`src/rtl/pipe_pkg.sv`:
```
// Shared types and constants for the generic pipeline stage register.
// Control bundles are packed LSB-first using the *_LSB offsets below; every
// NOP constant leaves branch, jump, memory-write and register-write inactive.
package pipe_pkg;

  typedef enum logic [1:0] {
    EMPTY = 2'd0,
    ONE   = 2'd1,
    TWO   = 2'd2
  } state_e;

  // ID/EX bundle layout
  localparam int IDEX_ALU_OP_LSB  = 0;   // 4 bits
  localparam int IDEX_ALU_SRC_LSB = 4;
  localparam int IDEX_BRANCH_LSB  = 5;
  localparam int IDEX_JUMP_LSB    = 6;
  localparam int IDEX_MEM_RD_LSB  = 7;
  localparam int IDEX_MEM_WR_LSB  = 8;
  localparam int IDEX_WB_SEL_LSB  = 9;   // 2 bits
  localparam int IDEX_REG_WE_LSB  = 11;
  localparam int IDEX_RD_LSB      = 12;  // 5 bits
  localparam int IDEX_SIZE_LSB    = 17;  // 3 bits, 20..23 spare

  localparam int IDEX_CTRL_W  = 24;
  localparam int EXMEM_CTRL_W = 13;  // mem_rd, mem_wr, wb_sel, reg_we, rd, size
  localparam int MEMWB_CTRL_W = 8;   // wb_sel, reg_we, rd

  localparam logic [IDEX_CTRL_W-1:0]  IDEX_CTRL_NOP  = '0;
  localparam logic [EXMEM_CTRL_W-1:0] EXMEM_CTRL_NOP = '0;
  localparam logic [MEMWB_CTRL_W-1:0] MEMWB_CTRL_NOP = '0;

  // True when a bundle would cause an architectural side effect.
  function automatic logic idex_has_effect(input logic [IDEX_CTRL_W-1:0] ctrl);
    return ctrl[IDEX_BRANCH_LSB] | ctrl[IDEX_JUMP_LSB] |
           ctrl[IDEX_MEM_WR_LSB] | ctrl[IDEX_REG_WE_LSB];
  endfunction

endpackage

```
`src/rtl/pipe_stage_buffer.sv`:
```
// Handshaked pipeline stage register with flush and bubble-to-NOP.
// Build option PIPE_STAGE_SKID_EN: adds a second (skid) entry so IN_READY is
// decoded from registered state only. Without it the stage holds one entry
// and IN_READY passes OUT_READY through combinationally.
//
// state | meaning
// EMPTY | no valid entry, OUT_CTRL forced to CTRL_NOP
// ONE   | main entry valid and presented
// TWO   | main and skid valid, upstream stalled (skid build only)
module pipe_stage_buffer
  import pipe_pkg::*;
#(
  parameter int                   DATA_W   = 96,
  parameter int                   CTRL_W   = IDEX_CTRL_W,
  parameter logic [CTRL_W-1:0]    CTRL_NOP = '0
) (
  input  logic              CLK,
  input  logic              RESET,
  input  logic              FLUSH,
  input  logic              IN_VALID,
  input  logic [DATA_W-1:0] IN_DATA,
  input  logic [CTRL_W-1:0] IN_CTRL,
  output logic              IN_READY,
  output logic              OUT_VALID,
  output logic [DATA_W-1:0] OUT_DATA,
  output logic [CTRL_W-1:0] OUT_CTRL,
  input  logic              OUT_READY,
  output logic [1:0]        OCCUPANCY
);

  state_e            state_q, state_d;
  logic [DATA_W-1:0] main_data_q, main_data_d;
  logic [CTRL_W-1:0] main_ctrl_q, main_ctrl_d;
`ifdef PIPE_STAGE_SKID_EN
  logic [DATA_W-1:0] skid_data_q, skid_data_d;
  logic [CTRL_W-1:0] skid_ctrl_q, skid_ctrl_d;
`endif

  logic accept;
  logic drain;

  // Handshake decode and presented outputs
  always_comb begin
    OUT_VALID = (state_q != EMPTY);
`ifdef PIPE_STAGE_SKID_EN
    IN_READY  = (state_q != TWO);
`else
    IN_READY  = (state_q == EMPTY) | OUT_READY;
`endif
    accept    = IN_VALID & IN_READY;
    drain     = OUT_VALID & OUT_READY;
    OUT_DATA  = main_data_q;
    OUT_CTRL  = OUT_VALID ? main_ctrl_q : CTRL_NOP;
    unique case (state_q)
      ONE:     OCCUPANCY = 2'd1;
      TWO:     OCCUPANCY = 2'd2;
      default: OCCUPANCY = 2'd0;
    endcase
  end

  // Next-state and entry-load logic; flush overrides every transition
  always_comb begin
    state_d     = state_q;
    main_data_d = main_data_q;
    main_ctrl_d = main_ctrl_q;
`ifdef PIPE_STAGE_SKID_EN
    skid_data_d = skid_data_q;
    skid_ctrl_d = skid_ctrl_q;
`endif
    if (FLUSH) begin
      state_d = EMPTY;
    end else begin
      unique case (state_q)
        EMPTY: begin
          if (accept) begin
            main_data_d = IN_DATA;
            main_ctrl_d = IN_CTRL;
            state_d     = ONE;
          end
        end
        ONE: begin
          if (accept && drain) begin
            main_data_d = IN_DATA;
            main_ctrl_d = IN_CTRL;
          end else if (accept) begin
`ifdef PIPE_STAGE_SKID_EN
            skid_data_d = IN_DATA;
            skid_ctrl_d = IN_CTRL;
            state_d     = TWO;
`endif
          end else if (drain) begin
            state_d = EMPTY;
          end
        end
`ifdef PIPE_STAGE_SKID_EN
        TWO: begin
          if (drain) begin
            main_data_d = skid_data_q;
            main_ctrl_d = skid_ctrl_q;
            state_d     = ONE;
          end
        end
`endif
        default: state_d = EMPTY;
      endcase
    end
  end

  // State and entry registers
  always_ff @(posedge CLK or posedge RESET) begin
    if (RESET) begin
      state_q     <= EMPTY;
      main_data_q <= '0;
      main_ctrl_q <= CTRL_NOP;
`ifdef PIPE_STAGE_SKID_EN
      skid_data_q <= '0;
      skid_ctrl_q <= CTRL_NOP;
`endif
    end else begin
      state_q     <= state_d;
      main_data_q <= main_data_d;
      main_ctrl_q <= main_ctrl_d;
`ifdef PIPE_STAGE_SKID_EN
      skid_data_q <= skid_data_d;
      skid_ctrl_q <= skid_ctrl_d;
`endif
    end
  end

endmodule
```
`config.mk`:
```
export PLATFORM = asap7
export DESIGN_NAME = pipe_stage_buffer
export DESIGN_NICKNAME = d
export VERILOG_FILES = /design/src/rtl/pipe_pkg.sv /design/src/rtl/pipe_stage_buffer.sv
export SDC_FILE = /design/constraint.sdc
export NUM_CORES = 1
export LEC_CHECK = 0
export BUFFER_PORTS_ARGS = -buffer_cell BUFx2_ASAP7_75t_R
export CORE_MARGIN = 1
export CORE_UTILIZATION = 32
export CORNER = TC
export CTS_BUF_LIST = BUFx4_ASAP7_75t_R
export DETAILED_ROUTE_END_ITERATION = 10
export GPL_TIMING_DRIVEN = 0
export PLACE_DENSITY = 0.56
export SYNTH_ARGS = -nofsm -noshare
export SYNTH_HDL_FRONTEND = slang
export SYNTH_SLANG_ARGS = --single-unit
```
`constraint.sdc`:
```
# times in ps, capacitances in fF
create_clock -name CLK -period 475 [get_ports CLK]
set_input_delay 95 -clock CLK [delete_from_list [all_inputs] [get_ports CLK]]
set_output_delay 95 -clock CLK [all_outputs]
set_load 5 [all_outputs]
```
# Word level (Yosys, flattened, before mapping)
# Cells that the tools add are included.
# totals
regBits,122
wordCells,35
input_bits,125
# op_classes
bitwise_logic,4
n_eq_ne,8
n_mux,14
reduce_logical,6
# op_table
cell,n
$mux W96,2
$pmux W96 S2,1
$mux W24,3
$pmux W24 S2,1
$ne A3 B3 Y1 const B,4
$mux W2,5
$pmux W2 S2,2
$reduce_and A4 Y1,2
$ne A2 B2 Y1 const B,2
$reduce_bool A2 Y1,2
$and A1 B1 Y1,2
$eq A2 B1 Y1 const B,1
$eq A2 B2 Y1 const B,1
$logic_not A2 Y1,1
$logic_and A1 B1 Y1,1
$not A1 Y1,1
$or A1 B1 Y1,1

# Depth between registers and ports, before layout
# Gate-level depths: netlist (run 1).
# logic_depth
word_depth,7
mapped_depth,6
ltp_nobuf,3

# Least setup slack after synthesis (run 1)
# Ideal clock, no wire load.
# synth_timing
kind,register to output
from,register state_q[0]
to,output OCCUPANCY[0]
required_time_ps,380.0
t_arrival_ps,194.0
stages_incl_launch_ff,5
slack_ps,186.0
n_path_buf,3
path_cell_list,DFFASRHQNx1 > BUFx6f > BUFx2 > INVx1 > BUFx2
# synth_between
elab_chain_len,2
word_cells_on_any_way,3
cone_classes,eq/ne (2); mux (1)
# synth_rtl
element,line,rtl
"start, declared",pipe_stage_buffer.sv:31,"state_e state_q, state_d;"
"start signal, assigned",pipe_stage_buffer.sv:120,state_q <= state_d;
$eq A2 B2 Y1 or $eq A2 B1 Y1 (tied branches),pipe_stage_buffer.sv:54,unique case (state_q)
$pmux W2 S2 *,pipe_stage_buffer.sv:54,
"end, declared",pipe_stage_buffer.sv:28,output logic [1:0] OCCUPANCY
# Every way passes the cells marked *; elsewhere a longest branch is shown, timed or not.

# Final worst setup path (run 1)
# Same ends and word-level chain as after synthesis.

==> out/summary.txt, run 1 <==
Seq/Total Area, Yosys -> 0.548
Minimum clock period -> 370 ps
Synth Warn # -> 1
Largest net degree at the start of global routing -> 47
Slew Viols, Final -> 0
Family with the most delay on the worst path -> buffers and inverters
Largest cells by area after synthesis -> DFFASRHQNx1, OA21x2, OR4x1, INVx1, BUFx2
Cts repair resizes -> 0
FF-to-FF Start -> state_q[0]
CTS buffer count -> 17
GP Congestion -> 0.544
Worst reg2reg endpoint -> OUT_DATA[32]
Port buffer count -> 247
P per Cell Area -> 7360 nW/um2
#FFs+latches synth -> 121
Unrepaired setup endpoints after global routing -> false
R2R Setup Slk -> 244 ps
Period utilization -> 0.779
Mapped Cells -> 572
# IOs -> 249
Max Freq -> 2700 MHz
Worst-Skew Late Latency -> 72 ps
Crit path buf inv count -> 5
Hold slack final -> 41.4 ps
Clk_skew -> 3.85 ps
Die Ht -> 18.2 um
# clock sinks -> 121
Largest family of logic cells by synthesized area -> simple AND/OR/NAND/NOR gates
GR Overflow Total -> 0
Share of cells above drive strength 1 -> 0.475
Crit-path cells -> BUFx6f -> BUFx2 -> INVx1 -> BUFx2 -> BUFx2
CP Data Required Time -> 380 ps
Nets -> 1085
Slowest stage cell, crit path -> DFFASRHQNx1
Setup crit end kind -> output port
Most common cell after layout, fill and taps aside -> BUFx2
GRT Total Usage -> 0.0828
Iteration-0 DRC Markers -> 138
Final WL -> 2280 um
Clock root buffer -> BUFx4
Status -> completed
Final Hold Fails -> 0
Vias per cell -> 6.25
DR WL/cell -> 2.09 um
Router iterations before antenna repair -> 2
Die width -> 18.2 um
Hold_buf cts -> 0
Max-slew headroom -> 0.643
Crit Path Max Fanout -> 10
Crit path launch type -> flop
Clock Path Buffers -> 2
Max-cap violations -> 0
Post-synth cell types -> 12
Standby leakage power -> 79.1 nW
# fillers -> 1472
Design Power -> 0.841 mW
Util after Layout -> 0.444
Adder-cell share of the synthesized area -> 0
Die area -> 331 um2
Setup slack after layout -> 105 ps
Pin slew with the least headroom to its limit -> 114 ps
CTS tree -> done
Post-route ant nets -> 0
Worst endpoint data arrival time -> 275 ps
Hpwl dp -> 1700 um
M3 WL -> 974 um
Total number of vias -> 6823
CTS clk-pin slew, worst paths -> 24 ps
N_diodes -> 0
WS Path Type -> reg2out
Most frequent cells in the layout -> BUFx2, INVx1, DFFASRHQNx1, TIEHIx1, OA21x2
H-tree depth -> 4
Vias in the first global route -> 6313
Worst path most repeated cell -> BUFx2
Post-place setup slack -> 168 ps
Setup Fix Bufs, Post-CTS -> 0
Synthesized area -> 83.8 um2
Initial core utilization -> 0.326
WL M4 -> 245 um
Yosys top cell by area -> DFFASRHQNx1
CORE AREA -> 257 um2
Syn_area_per_cell -> 0.146 um2
Setup-failing EPs final -> 0
Compound-gate portion of the synthesized area -> 0.149
# DRC -> 0
M2 WL -> 906 um
Worst setup path start -> state_q[0]
Min-Delay Path Class -> in2async
First-pass GRT wire length -> 3410 um
Site Rows -> 59
Area Overhead vs Synth -> 36.3%
XOR/XNOR share of the synthesized area -> 0
Peak VDD IR -> 2.31 mV
Post-synthesis simple-gate area fraction -> 0.173
Post-synth top area share -> 0.548
CP max stage delay -> 62 ps
Reg2reg path depth -> 5
-- flip-flops by register name, summed over array words and instances, names as in the netlist --
| signal | count |
|---|---|
| OUT_DATA | 96 |
| main_ctrl_q | 24 |
| state_q | 1 |
-- power breakdown --
group	total [mW]	switching [mW]	internal (mW)
Combinational	0.294	0.174	0.120
Sequential	0.343	0.0179	0.326
Clock	0.204	0.122	0.0818
-- worst register-to-register path: stages (launching register included) --
cell         delay, ps
DFFASRHQNx1         61
BUFx6f              26
OA211x2             34
BUFx4f              32
BUFx4f              36
OA21x2              25
-- stage by stage --
step	TNS, ps	cells	instance area [um2]
2_1_floorplan	0	692	89.0
3_3_place_gp	-7511	1057	110
3_5_place_dp	0	1059	111
4_1_cts	0	1091	114
5_1_grt	0	1091	114
6_report	0	1091	114
-- layer usage --
layer,track usage,share of wire,vias up
M1,-,-,2560
M2,0.196,0.40,3665
M6,0,0,0
M3,0.142,0.43,444
M4,0.0423,0.11,154
M5,0.0334,0.067,0
M7,0,0,-
-- worst max path at each step --
| stage | end | slack (ps) | cells past startpoint |
|---|---|---|---|
| after floorplan | OUT_DATA[0] | 55 | 1 |
| after global placement | OUT_DATA[83] | -70 | 2 |
| after detailed placement | IN_READY | 168 | 5 |
| after CTS | OCCUPANCY[0] | 99 | 5 |
| after global routing | OCCUPANCY[0] | 86 | 5 |
| final | OCCUPANCY[0] | 105 | 5 |
-- cells by family after synthesis --
family	Yosys count
and+or+nand+nor	145
buffers and inverters	182
other	2
AOI/OAI and AO/OA	122
DFF	121
-- synth_stat cells (all sizes together) --
| library cell | n |
|---|---|
| TIEHI | 1 |
| OR4 | 120 |
| OA211 | 1 |
| DFFASRHQN | 121 |
| BUF | 57 |
| TIELO | 1 |
| INV | 125 |
| NOR2 | 25 |
| OA21 | 121 |
-- final cells by class --
type	instances	area [um2]	share of cell area
Clock buffer	19	1.94	0.0170
Timing Repair Buffer	249	18.8	0.164
Inverter	125	5.51	0.0483
Tap cell	118	3.44	0.0301
Buffer	57	5.39	0.0472
Sequential cell	121	45.9	0.402
Clock inverter	13	0.991	0.00868
Tie cell	122	5.34	0.0467
Multi-Input combinational cell	267	27.0	0.236
Note: power is estimated with default switching activity, not from simulation.
==> run 2, diff against run 1 <==
Clock period 475 ps to 350 ps, I/O delays scaled along.
==> run 2 against run 1 <==
Effect of this change:
- final cell count is the same
- sequential power grew 36%
- clock power grew 34%
- largest cell class unchanged
==> out/summary.txt, run 2 (same netlist as run 1, synthesis figures left out) <==
Standby leakage power -> 79.2 nW (+0.10%)
Crit path buf inv count -> 4 (-1)
Share of cells above drive strength 1 -> 0.475 (unchanged)
Clock Path Buffers -> 2 (unchanged)
P per Cell Area -> 9970 nW/um2 (+35%)
Port buffer count -> 247 (unchanged)
Site Rows -> 59 (unchanged)
N_diodes -> 0 (unchanged)
Register area -> 45.9 um2 (unchanged)
Vias per cell -> 6.16 (-1.6%)
CP Data Required Time -> 280 ps (-100 ps)
GR Overflow Total -> 0 (unchanged)
Iteration-0 DRC Markers -> 122 (-12%)
CORE AREA -> 257 um2 (unchanged)
Worst-Skew Late Latency -> 72 ps (about the same)
Period utilization -> 0.948
Pin slew with the least headroom to its limit -> 84.7 ps (-29.7 ps)
Setup crit end kind -> output port
Crit Path Max Fanout -> 10 (unchanged)
Die width -> 18.2 um (unchanged)
Most common cell after layout, fill and taps aside -> BUFx2
Vias in the first global route -> 6200 (-1.8%)
Cts repair resizes -> 0 (unchanged)
Minimum clock period -> 332 ps
Min-Delay Path Class -> in2async
Max Freq -> 3010 MHz
GRT Total Usage -> 0.0816 (-0.00114)
Worst path most repeated cell -> BUFx2
Peak VDD IR -> 3.05 mV (+32%)
Status -> completed
Max-cap violations -> 0 (unchanged)
Max reg flops -> 96 (unchanged)
Slew Viols, Final -> 0 (unchanged)
Largest net degree at the start of global routing -> 53 (+13%)
Crit-path cells -> BUFx6f -> NOR2x2 -> BUFx2 -> INVx1 -> BUFx2
Crit path launch type -> flop
Family with the most delay on the worst path -> buffers and inverters
Setup Fix Bufs, Post-CTS -> 0 (unchanged)
First-pass GRT wire length -> 3330 um (-2.1%)
CTS buffer count -> 17 (unchanged)
Router iterations before antenna repair -> 4 (+2)
Hpwl dp -> 1700 um (-0.12%)
Final WL -> 2270 um (-0.48%)
Clock root buffer -> BUFx4
Slowest stage cell, crit path -> DFFASRHQNx1
Most frequent cells in the layout -> BUFx2, INVx1, DFFASRHQNx1, TIEHIx1, OA21x2
Max-slew headroom -> 0.735 (+0.0927)
CTS tree -> done
WS Path Type -> reg2out
Area Overhead vs Synth -> 36.4% (about the same)
Final Hold Fails -> 0 (unchanged)
Initial core utilization -> 0.326 (unchanged)
CP max stage delay -> 62 ps (about the same)
Setup-failing EPs final -> 0 (unchanged)
Hold_buf cts -> 0 (unchanged)
# fillers -> 1503 (+2.1%)
# DRC -> 0 (unchanged)
GP Congestion -> 0.531 (-2.4%)
Hold slack final -> 10.7 ps (-30.7 ps)
Worst endpoint data arrival time -> 262 ps (-13 ps)
DR WL/cell -> 2.08 um (-0.48%)
Multi-input logic area -> 27.0 um2 (unchanged)
Unrepaired setup endpoints after global routing -> false
Total number of vias -> 6716 (-1.6%)
# clock sinks -> 121 (unchanged)
Clk_skew -> 3.79 ps (-0.0629 ps)
Post-route ant nets -> 0 (unchanged)
Nets -> 1085 (unchanged)
Die Ht -> 18.2 um (unchanged)
Die area -> 331 um2 (unchanged)
CTS clk-pin slew, worst paths -> 24 ps (about the same)
# IOs -> 249 (unchanged)
H-tree depth -> 4 (unchanged)
Setup TNS Final -> 0 ps (unchanged)
[run 2: final timing paths]
kind	startpoint	endpoint	slack, ps	cells after the start
setup / recovery	state_q[0]	IN_READY	18	5
hold / removal	RESET	OUT_DATA[3]	11	2
setup reg to reg	state_q[0]	main_ctrl_q[18]	117	5
hold reg to reg	OUT_DATA[40]	OUT_DATA[40]	71	2
max in group asynchronous	RESET	OUT_DATA[83]	210	4
min in group CLK	IN_VALID	state_q[0]	22	2
[run 2: power breakdown]
| part | total, mW | internal [mW] | switching (mW) |
|---|---|---|---|
| clock network | 0.274 | 0.111 | 0.163 |
| registers | 0.466 | 0.442 | 0.0244 |
| logic | 0.399 | 0.163 | 0.236 |
[run 2: per-layer routing]
metal,routed length (um),GRT usage,part of all wire
M2,887,0.187,0.39
M5,135,0.0314,0.059
M3,970,0.143,0.43
M7,0,0,0
M6,0,0,0
M4,276,0.0462,0.12
[run 2: final cells by class]
class	instances	share of cell area
Buffer	57	0.0476
Clock inverter	13	0.00868
Tie cell	122	0.0467
Inverter	125	0.0482
Clock buffer	19	0.0170
Multi-Input combinational cell	267	0.236
Tap cell	118	0.0301
Timing Repair Buffer	249	0.164
Sequential cell	121	0.401
[run 2: stage by stage]
step / worst slack [ps] / util / instances / power [mW] / area, um2
after global routing: 3.01 / 0.444 / 1091 / 1.18 / 114
final: 18.1 / 0.444 / 1091 / 1.14 / 114
after CTS: 0.000777 / 0.444 / 1091 / 1.15 / 114
after floorplan: 86.0 / - / 692 / 0.757 / 89.0
after global placement: 42.1 / 0.430 / 1057 / 0.876 / 110
after detailed placement: 83.5 / 0.433 / 1059 / 0.878 / 111
